File: config.mk
export PLATFORM = asap7
export DESIGN_NAME = stream_pack
export DESIGN_NICKNAME = d
export VERILOG_FILES = /design/src/rtl/stream_pack.sv
export SDC_FILE = /design/constraint.sdc
export NUM_CORES = 1
export LEC_CHECK = 0
export BUFFER_PORTS_ARGS = -buffer_cell BUFx4_ASAP7_75t_R
export CAP_MARGIN = 30
export CORE_UTILIZATION = 30
export CORNER = TC
export CTS_BUF_LIST = BUFx8_ASAP7_75t_R
export DETAILED_ROUTE_END_ITERATION = 10
export GPL_ROUTABILITY_DRIVEN = 0
export SLEW_MARGIN = 5
export SYNTH_ARGS = -nofsm -noshare
export SYNTH_HDL_FRONTEND = slang
export SYNTH_SLANG_ARGS = --single-unit
export TNS_END_PERCENT = 10
File: constraint.sdc
# times in ps, capacitances in fF
create_clock -name clk -period 675 [get_ports clk]
set_input_delay 33.75 -clock clk [delete_from_list [all_inputs] [get_ports clk]]
set_output_delay 33.75 -clock clk [all_outputs]
set_load 10 [all_outputs]
File: src/rtl/stream_pack.sv
// Packs a narrow valid/ready sample stream into Ratio-lane words, LSB lane first.
// Optional idle-timeout flush of partial words is enabled by defining STREAM_PACK_TIMEOUT_EN.
module stream_pack #(
    parameter int InBits        = 8,
    parameter int Ratio         = 4,
    parameter int TimeoutCycles = 64
) (
    input  logic                        clk,
    input  logic                        rst,
    input  logic                        in_valid,
    output logic                        in_ready,
    input  logic [InBits-1:0]           in_data,
    input  logic                        in_last,
    output logic                        out_valid,
    input  logic                        out_ready,
    output logic [InBits*Ratio-1:0]     out_data,
    output logic                        out_last,
    output logic [$clog2(Ratio):0]      out_count
);
    localparam int CntW = $clog2(Ratio);
    localparam int OcW  = CntW + 1;

    if (Ratio < 2) begin : g_bad_ratio
        $error("stream_pack: Ratio must be at least 2");
    end
    if (TimeoutCycles < 1) begin : g_bad_timeout
        $error("stream_pack: TimeoutCycles must be at least 1");
    end

    logic [Ratio-1:0][InBits-1:0] lane_reg;
    logic [Ratio-1:0][InBits-1:0] word_next;
    logic [CntW-1:0]              cnt_reg;
    logic [InBits*Ratio-1:0]      out_data_reg;
    logic                         out_last_reg;
    logic [OcW-1:0]               out_count_reg;
    logic                         out_valid_reg;

    logic out_free;
    logic accept;
    logic completing;
    logic flush_pending;
    logic flush_fire;
    logic transfer;

    assign out_free   = ~out_valid_reg | out_ready;
    assign in_ready   = out_free & ~flush_pending;
    assign accept     = in_valid & in_ready;
    assign completing = accept & (in_last | (cnt_reg == CntW'(Ratio - 1)));
    assign transfer   = completing | flush_fire;

`ifdef STREAM_PACK_TIMEOUT_EN
    localparam int IdleW = $clog2(TimeoutCycles + 1);
    logic [IdleW-1:0] idle_reg;

    // Saturates at TimeoutCycles; a pending flush blocks input so no beat can race it.
    assign flush_pending = (idle_reg == IdleW'(TimeoutCycles));
    assign flush_fire    = flush_pending & out_free;

    always_ff @(posedge clk) begin
        if (rst || accept || flush_fire || (cnt_reg == '0)) begin
            idle_reg <= '0;
        end else if (!flush_pending) begin
            idle_reg <= idle_reg + IdleW'(1);
        end
    end
`else
    assign flush_pending = 1'b0;
    assign flush_fire    = 1'b0;
`endif

    // The word handed to the output register includes the beat being accepted this cycle.
    for (genvar gi = 0; gi < Ratio; gi++) begin : g_lane
        logic lane_hit;
        assign lane_hit      = accept && (cnt_reg == CntW'(gi));
        assign word_next[gi] = lane_hit ? in_data : lane_reg[gi];

        always_ff @(posedge clk) begin
            if (rst || transfer) begin
                lane_reg[gi] <= '0;
            end else if (lane_hit) begin
                lane_reg[gi] <= in_data;
            end
        end
    end

    always_ff @(posedge clk) begin
        if (rst || transfer) begin
            cnt_reg <= '0;
        end else if (accept) begin
            cnt_reg <= cnt_reg + CntW'(1);
        end
    end

    always_ff @(posedge clk) begin
        if (rst) begin
            out_valid_reg <= 1'b0;
            out_data_reg  <= '0;
            out_last_reg  <= 1'b0;
            out_count_reg <= '0;
        end else if (transfer) begin
            out_valid_reg <= 1'b1;
            out_data_reg  <= word_next;
            out_last_reg  <= completing & in_last;
            out_count_reg <= completing ? OcW'(cnt_reg) + OcW'(1) : OcW'(cnt_reg);
        end else if (out_ready) begin
            out_valid_reg <= 1'b0;
        end
    end

    assign out_valid = out_valid_reg;
    assign out_data  = out_data_reg;
    assign out_last  = out_last_reg;
    assign out_count = out_count_reg;
endmodule
* Word level (Yosys, flattened, before mapping)
Cells that the tools add are included.
** Word-level totals
- Bits in registers :: 71
- Output and inout port bits :: 38
- Logic and storage cells :: 33
** Operators by class
- Add/subtract/negate cells :: 2
- Eq/ne operators :: 3
- Mux-type cells :: 6
- Bitwise gates (word level) :: 6
- Reduce and logical (&&, ||, !) cells :: 7
** Operators by type and width (count)
- $mux 8 :: 4
- $eq 2x2->1 const B :: 2
- $logic_and 1x1->1 :: 4
- $add 2x1->3 const B :: 1
- $and 1x1->1 :: 3
- $add 2x1->2 const B :: 1
- $eq 2x1->1 const B :: 1
- $logic_not 2->1 :: 1
- $mux 1 :: 2
- $or 1x1->1 :: 2
- $reduce_bool 2->1 :: 1
- $logic_or 1x1->1 :: 1
- $not 1->1 :: 1

* Longest topological paths before layout
Gate-level depths: netlist (run 1).
- Depth in word-level cells :: 5
- Gate-level depth with buffers :: 7

* Least setup slack after synthesis (run 1)
OpenSTA, ideal clock, no wires.
- Path type :: register to register
- From :: reg cnt_reg[0]
- To :: reg lane_reg[10] in the netlist's numbering
- Library setup time :: 17.9 ps
- Data arrival time :: 208.5 ps
- Slack :: 448.6 ps
- Cell stages (with the launch flop) :: 6
- Path buffers :: 1
- Period minus slack after synthesis :: 226.4 ps
- Path through :: DFFHQNx1 NOR2x1 OAI21x1 AND2x2 BUFx2 OA21x2
** On the way
- Word-level cells in the longest chain between the ends :: 4
- Elaborated cells between the ends (all ways) :: 7
** Ends and longest elaborated chain
- start: declaration :: RTL line 32 : logic [CntW-1:0] cnt_reg;
- start signal: assignment :: RTL line 90 : cnt_reg <= cnt_reg + CntW'(1);
- $eq 2x2->1 :: RTL line 48 : assign completing = accept & (in_last | (cnt_reg == CntW'(Ratio - 1)));
- $or 1x1->1 :: RTL line 48
- $and 1x1->1 :: RTL line 48
- $logic_or 1x1->1 :: RTL line 78 : if (rst || transfer) begin
- end signal: indexed assignment :: RTL line 81 : lane_reg[gi] <= in_data;
- end: declaration :: RTL line 30 : logic [Ratio-1:0][InBits-1:0] lane_reg;
Several ways; a longest one is shown, not always the timed one.
A chain may end at the register's enable or synchronous reset.

* Worst setup path in the final report (run 1)
- From :: reg out_valid_reg, in the netlist out_valid
- To :: reg out_data_reg[22], in the netlist out_data[22]
** On the way
- Word-level cells in the longest chain between the ends :: 5
- Elaborated cells between the ends (all ways) :: 6
** Ends and longest elaborated chain
- start: declaration :: RTL line 36 : logic out_valid_reg;
- start signal: assignment :: RTL line 96 : out_valid_reg <= 1'b0;
- start signal: assignment :: RTL line 101 : out_valid_reg <= 1'b1;
- start signal: assignment :: RTL line 106 : out_valid_reg <= 1'b0;
- $not 1->1 * :: RTL line 45 : assign out_free = ~out_valid_reg | out_ready;
- $or 1x1->1 * :: RTL line 45
- $and 1x1->1 * :: RTL line 47 : assign accept = in_valid & in_ready;
- $logic_and 1x1->1 :: RTL line 74 : assign lane_hit = accept && (cnt_reg == CntW'(gi));
- $mux 8
- end signal: assignment :: RTL line 102 : out_data_reg <= word_next;
- end: declaration :: RTL line 33 : logic [InBits*Ratio-1:0] out_data_reg;
Every way passes the cells marked *; elsewhere a longest branch is shown, timed or not.

==> results.md, run 1 <==
* Flops & latches, synth at 71
* Die Ht at 14.2 µm
* FILL cells at 712
* First-pass GRT wire length at 1310 µm
* Wire length on M3 at 386 µm
* Final Critical Period at 402 ps
* Synth Net Count at 349
* Final nets at 389
* Antenna diode instance count at 0
* Most frequent cells in the layout: 71 x DFFHQNx1, 50 x BUFx4, 45 x INVx1
* Core area at 144 µm²
* Clock slew at reported path FFs at 14 ps
* Vias at 2810
* Maximum VDD drop at 0.00132 V
* Routed length on M4 at 64 µm
* Drt wl/cell at 1.74 µm
* Worst setup SP type: register
* Residual DRC at 0
* Slew Limit Fails at 0
* Sw frac at 0.279
* Gr usage total at 0.0525
* Power per cell area at 5480 mW/mm²
* Final Setup Violations at 0
* Multi-input logic area at 19.7 µm²
* Netlist cell types at 20
* Hold crit path type: input pin to register
* Post-Route WL at 814 µm
* Period utilization at 0.595
* Measured slew at the worst slew-check pin at 208 ps
* Layout Skew at 2.53 ps
* Crit Path Class: register to register
* Post-DRT Antenna Nets at 0
* Internal power at 206 µW
* Storage cell area at 20.7 µm²
* Max Buffers Root-to-Sink at 2
* Post-Syn Area at 44.5 µm²
* Area Growth Syn to Fin at 17.0%
* CTS tree: done
* Pin count of the biggest net entering global routing at 47
* M2 WL at 334 µm
* Setup TNS at 0 ps
* # IOs at 51
* Vias in the first global route at 2687
* Clk sinks at 71
* Row count at 44
* WP buf/inv at 1
* Area after DPL at 50.0 µm²
* Most common cell after layout, fill and taps aside: DFFHQNx1
* Slowest CP cell: OAI21x1
* Full die area at 201 µm²
* Max-Cap Viols at 0
* Pleak at 49.3 nW
* Vias per cell at 6.00
* Root Driver: BUFx8
* Grt ovf at 0
* Mapped Cells at 336
* Starting Density at 0.308
* Clk network pwr share at 0.327
* Worst-Skew Late Latency at 52 ps
* YS warnings at 1
* Power share of the combinational group at 0.192
* Hold WS at 14.4 ps
* Setup crit end kind: register
* Max-slew headroom at 0.351
* Family with the most delay on the worst path: compound AO/OA/AOI/OAI gates
* Cell Chain, Critical Path: OA21x2 -> OAI21x1 -> BUFx6f -> AO21x1 -> OA211x2
* Slowest stage delay, CP at 108 ps
* RSZ-0062 raised after global routing: false
* Syn avg cell area at 0.132 µm²
* Flop pwr share at 0.481
* DRT iter0 DRCs at 46
* Post-DP HPWL at 530 µm
* NetSw at 79.5 µW
* Overall die width at 14.2 µm
* Worst-path fanout max at 46
* F_max at 2490 MHz
* TritonCTS Buffers at 9
* Port Buf Inserts at 50
* Run status: complete, no violations
* Finished Cell Area at 52.1 µm²
* Final hold vios at 0
* 1st-pass router iterations at 3
* Arr. time, crit path at 447 ps
* Sequential share of the synthesized area at 0.465
* H-tree Lvls at 3
* Share of layout cells above drive strength 1 at 0.408
* CP required at 721 ps
## metal layers
metal | part of all wire | up-vias | track usage
M7 | 0 | - | 0
M4 | 0.079 | 33 | 0.0240
M1 | - | 1171 | -
M2 | 0.41 | 1494 | 0.114
M5 | 0.034 | 0 | 0.0185
M6 | 0 | 0 | 0
M3 | 0.47 | 112 | 0.100
## power by group through the flow
stage	sequential [mW]	clock, mW	combinational [mW]
floorplan	0.141	0	0.0444
CTS	0.137	0.0947	0.0553
finish	0.137	0.0933	0.0548
global route	0.138	0.0989	0.0571
detailed placement	0.141	0	0.0550
global placement	0.141	0	0.0548
## cell type report
cell class,count,area share
tap,88,0.0493
clock inverter,5,0.00448
multi-input combinational,201,0.378
inverter,41,0.0344
timing repair buffer,52,0.102
clock buffer,10,0.0336
sequential,71,0.398
## synth_stat cells
library cell / count / area [µm²]
AO221x1: 1 / 0.146
AO32x1: 1 / 0.117
OA21x2: 18 / 1.84
NAND2x1: 34 / 2.97
XNOR2x2: 1 / 0.160
AO21x1: 35 / 3.06
INVx1: 41 / 1.79
OAI21x1: 1 / 0.117
DFFHQNx1: 71 / 20.7
BUFx3: 8 / 0.700
AND3x1: 2 / 0.175
NOR2x1: 18 / 1.57
AOI21x1: 17 / 1.98
AND2x2: 38 / 3.32
AND3x4: 2 / 0.408
BUFx6f: 2 / 0.292
BUFx12f: 2 / 0.525
OA211x2: 32 / 3.73
BUFx2: 11 / 0.802
OR2x2: 1 / 0.0875
## tightest hold or removal path, delay by kind of cell
kind | cells | cell delay, ps
AOI/OAI and AO/OA | 1 | 9
buffers and inverters | 2 | 37
## path summary, 6_finish.rpt
kind / startpoint / cells after the start / slack [ps] / end
worst max-delay path: out_valid / 5 / 273 / out_data[22]
worst min-delay path: rst / 3 / 14 / out_valid
worst max register to register: out_valid / 5 / 273 / out_data[22]
worst min register to register: out_last / 2 / 72 / out_last
## cell families (layout without fill, tap and decap cells)
group | count (synthesis) | after routing | synth area share
AOI/OAI and AO/OA | 105 | 105 | 0.247
xor gates and xnor gates | 1 | 1 | 0.00360
buffers and inverters | 64 | 108 | 0.0924
DFF | 71 | 71 | 0.465
and+or+nand+nor | 95 | 95 | 0.192
## what timing repair did
| action | 4_1_cts | 5_1_grt |
|---|---|---|
| gates resized for setup | 0 | 0 |
| hold buffers | 1 | 0 |
| endpoints found under the hold margin | 1 | 0 |
| setup buffers | 0 | 0 |
## metrics by stage
step           utilization  power (mW)  cells  worst slack, ps
2_1_floorplan            -       0.185    336              449
3_3_place_gp         0.346       0.196    452              286
3_5_place_dp         0.346       0.196    452              276
4_1_cts              0.361       0.287    468              276
5_1_grt              0.361       0.294    468              255
6_report             0.361       0.285    468              273
Power figures use the tool's default switching activity.
==> run 2: changes to the inputs <==
==> constraint.sdc (replaced) <==
# times in ps, capacitances in fF
create_clock -name clk -period 370 [get_ports clk]
set_input_delay 18.5 -clock clk [delete_from_list [all_inputs] [get_ports clk]]
set_output_delay 18.5 -clock clk [all_outputs]
set_load 10 [all_outputs]
==> results.md, run 2 (synthesis gave the netlist of run 1 again) <==
* Run status: complete, no violations
* Crit Path Class: register to register
* Vias per cell at 5.97
* Maximum VDD drop at 0.00283 V
* Setup TNS at 0 ps
* Pleak at 50.6 nW
* RSZ-0062 raised after global routing: false
* Starting Density at 0.308
* # IOs at 51
* Measured slew at the worst slew-check pin at 117 ps
* FILL cells at 694
* Final Setup Violations at 0
* Cts repair resizes at 0
* TritonCTS Buffers at 9
* Pre-CTS WS at 84.3 ps
* Period utilization at 0.780
* Max Buffers Root-to-Sink at 2
* Final nets at 395
* Gr usage total at 0.0532
* Residual DRC at 0
* Worst setup margin at 81.5 ps
* Final hold vios at 0
* Routed length on M4 at 66 µm
* Vias in the first global route at 2752
* Core area at 144 µm²
* H-tree Lvls at 3
* Grt ovf at 0
* Max-slew headroom at 0.635
* Max-Cap Viols at 0
* Row count at 44
* Wire length on M3 at 374 µm
* Slew Limit Fails at 0
* Post-DRT Antenna Nets at 0
* Slowest CP cell: DFFHQNx1
* 1st-pass router iterations at 3
* Post-Route WL at 814 µm
* Worst-Skew Late Latency at 52 ps
* Post-DP HPWL at 537 µm
* Vias at 2835
* Final Critical Period at 288 ps
* F_max at 3470 MHz
* Most frequent cells in the layout: 71 x DFFHQNx1, 50 x BUFx4, 41 x INVx1
* Full die area at 201 µm²
* CTS tree: done
* Share of layout cells above drive strength 1 at 0.429
* Worst setup SP type: register
* Most common cell after layout, fill and taps aside: DFFHQNx1
* Setup crit end kind: register
* Port Buf Inserts at 50
* Power per cell area at 10200 mW/mm²
* Root Driver: BUFx8
* Clock slew at reported path FFs at 16 ps
* Arr. time, crit path at 329 ps
* Layout Skew at 2.78 ps
* WP buf/inv at 1
* Hold Buf Count CTS at 3
* Clk sinks at 71
* Family with the most delay on the worst path: compound AO/OA/AOI/OAI gates
* Die Ht at 14.2 µm
* Pin count of the biggest net entering global routing at 61
* M2 WL at 343 µm
* Overall die width at 14.2 µm
* Post-CTS Setup Inserts at 0
* Cell Chain, Critical Path: NOR2x1 -> OAI21x1 -> BUFx10 -> AO21x1 -> OA211x2
* First-pass GRT wire length at 1340 µm
* Drt wl/cell at 1.71 µm
* Area Growth Syn to Fin at 18.9%
* Antenna diode instance count at 0
* Worst-path fanout max at 60
* Slowest stage delay, CP at 73 ps
* CP required at 410 ps
* Hold crit path type: input pin to register
* DRT iter0 DRCs at 61
run 2: worst reg2reg max path: stages, from the launching register on:
cell and delay [ps]:
DFFHQNx1 73, NOR2x1 28, OAI21x1 45, BUFx10 50
AO21x1 55, OA211x2 25
run 2: power by group:
group | switching (mW) | internal, mW | total [mW] | leakage [nW]
clock network | 0.0851 | 0.106 | 0.191 | 3.04
logic | 0.0617 | 0.0392 | 0.101 | 31.8
registers | 0.00725 | 0.243 | 0.250 | 15.8
run 2: path summary, 6_finish.rpt:
kind	slack, ps	from	to	cells past startpoint
worst max-delay path	82	cnt_reg[0]	out_data[23]	5
worst min-delay path	16	out_ready	out_valid	4
worst max register to register	82	cnt_reg[0]	out_data[23]	5
worst min register to register	71	out_last	out_last	2
run 2: cell type report:
cell class              instances  area (µm²)  area share
flip-flops and latches         71        20.7       0.391
multi-input cells             201        19.7       0.372
repair buffers                 58        5.86       0.111
well taps                      88        2.57      0.0485
clock buffers                  11        1.92      0.0364
inverters                      41        1.79      0.0339
clock inverters                 5       0.379     0.00716
run 2: metal layers:
layer | part of all wire | track usage | vias up
M6 | 0 | 0 | 0
M4 | 0.081 | 0.0238 | 34
M1 | - | - | 1184
M2 | 0.42 | 0.122 | 1500
M3 | 0.46 | 0.0972 | 117
M7 | 0 | 0 | -
M5 | 0.037 | 0.0174 | 0
run 2: through the flow:
step,hold slack [ps],instance area [µm²],util,cells,power (mW)
floorplan,13.2,44.5,-,336,0.337
global placement,41.6,50.3,0.349,455,0.358
detailed placement,40.8,50.3,0.349,455,0.358
CTS,0.474,52.9,0.366,474,0.546
global route,16.0,52.9,0.367,475,0.556
finish,16.2,52.9,0.367,475,0.542
==> run 3: changes to the inputs <==
==> constraint.sdc (replaced) <==
# times in ps, capacitances in fF
create_clock -name clk -period 284 [get_ports clk]
set_input_delay 14.2 -clock clk [delete_from_list [all_inputs] [get_ports clk]]
set_output_delay 14.2 -clock clk [all_outputs]
set_load 10 [all_outputs]
==> results.md, run 3 (synthesis gave the netlist of run 1 again) <==
* Row count at 44
* Hold Buf Count CTS at 3
* Sw frac at 0.279
* Power per cell area at 13200 mW/mm²
* Setup crit end kind: register
* Internal power at 504 µW
* F_max at 3770 MHz
* Setup TNS at 0 ps
* Area Growth Syn to Fin at 19.2%
* Clk network pwr share at 0.343
* CP endpoint: out_data[19]
* Hold crit path type: input pin to register
* Crit Path Class: register to register
* Cell Chain, Critical Path: OA21x2 -> OAI21x1 -> BUFx6f -> AO21x1 -> OA211x2
* Overall die width at 14.2 µm
* WP buf/inv at 1
* Max-Cap Viols at 0
* H-tree Lvls at 3
* Starting Density at 0.308
* Power share of the combinational group at 0.190
* Post-DRT Antenna Nets at 0
* Vias in the first global route at 2614
* Internal reg-to-reg setup slack at 19 ps
* Final Critical Period at 265 ps
* 1st-pass router iterations at 2
* Core area at 144 µm²
* Worst reg2reg endpoint: out_data[19]
* Gr usage total at 0.0526
* Arr. time, crit path at 311 ps
* Worst setup SP type: register
* Cell Count, Final, Fillers Out at 476
* Period utilization at 0.933
* Flop pwr share at 0.466
* Worst-path fanout max at 52
* Slew Limit Fails at 0
* Grt ovf at 0
* NetSw at 195 µW
* Pleak at 50.8 nW
* Maximum VDD drop at 0.00315 V
* Most common cell after layout, fill and taps aside: DFFHQNx1
* Final nets at 397
* Max Buffers Root-to-Sink at 2
* Post-DP HPWL at 549 µm
* Drt wl/cell at 1.75 µm
* RSZ-0062 raised after global routing: false
* Wire length on M3 at 384 µm
* Run status: complete, no violations
* Final Setup Violations at 0
* CTS tree: done
* Slowest stage delay, CP at 57 ps
* Worst r2r src: out_valid
* Port Buf Inserts at 50
* Pin count of the biggest net entering global routing at 53
* Post-Route WL at 834 µm
* Most frequent cells in the layout: 71 x DFFHQNx1, 50 x BUFx4, 42 x INVx1
* Final hold vios at 0
* Layout Skew at 2.59 ps
* TritonCTS Buffers at 9
* DRT iter0 DRCs at 38
* Full die area at 201 µm²
* Hold Path Depth at 4
* Worst-Skew Late Latency at 52 ps
* Cell count along the critical path at 5
* Final Util at 0.368
* Post-CTS Setup Inserts at 0
* Share of layout cells above drive strength 1 at 0.428
* Antenna diode instance count at 0
* Clock slew at reported path FFs at 15 ps
* CP required at 330 ps
* Worst r2r path cells at 5
* Dpl cells at 458
* Root Driver: BUFx8
* Max-slew headroom at 0.687
* Die Ht at 14.2 µm
* Residual DRC at 0
* First-pass GRT wire length at 1310 µm
* Routed length on M4 at 52 µm
* Vias at 2883
* Cts repair resizes at 0
* Measured slew at the worst slew-check pin at 100 ps
* Slowest CP cell: DFFHQNx1
* Clk sinks at 71
* # IOs at 51
* Family with the most delay on the worst path: compound AO/OA/AOI/OAI gates
* CP startpoint: out_valid
* M2 WL at 369 µm
* Vias per cell at 6.06
-- run 3: cell type report --
cell class | count | area [µm²]
fill | 714 | 91.3
sequential | 71 | 20.7
timing repair buffer | 60 | 6.11
inverter | 41 | 1.79
tap | 88 | 2.57
clock inverter | 4 | 0.262
clock buffer | 11 | 1.92
multi-input combinational | 201 | 19.7
-- run 3: worst min-delay path by stage --
stage	startpoint	end	slack (ps)
floorplan	rst	out_valid	9
global placement	rst	out_valid	36
detailed placement	rst	out_valid	36
CTS	rst	out_count[1]	8
global route	rst	out_count[1]	9
finish	rst	out_count[1]	10
-- run 3: per-layer routing --
metal | share of wire | global-route usage
M2 | 0.44 | 0.124
M3 | 0.46 | 0.0966
M4 | 0.062 | 0.0201
M5 | 0.031 | 0.0166
M6 | 0 | 0
M7 | 0 | 0
-- run 3: worst reg2reg max path, stage delays in order, from the launching register on --
cell	delay [ps]
DFFHQNx1	57
OA21x2	48
OAI21x1	29
BUFx6f	40
AO21x1	54
OA211x2	31
-- run 3: stage by stage --
stage	power [mW]	hold slack [ps]	setup WS [ps]	instance area (µm²)
after global routing	0.718	8.75	13.8	53.1
after detailed placement	0.468	35.9	29.2	50.7
after floorplan	0.440	8.91	57.6	44.5
after CTS	0.704	8.08	29.0	53.1
after global placement	0.468	35.8	33.5	50.7
final	0.699	9.50	19.1	53.1
-- run 3: power by group through the flow --
stage          Sequential [mW]  Combinational, mW  Clock [mW]
6_report                 0.326              0.133       0.240
5_1_grt                  0.327              0.139       0.253
4_1_cts                  0.326              0.134       0.243
3_5_place_dp             0.335              0.133           0
3_3_place_gp             0.336              0.133           0
2_1_floorplan            0.334              0.105           0
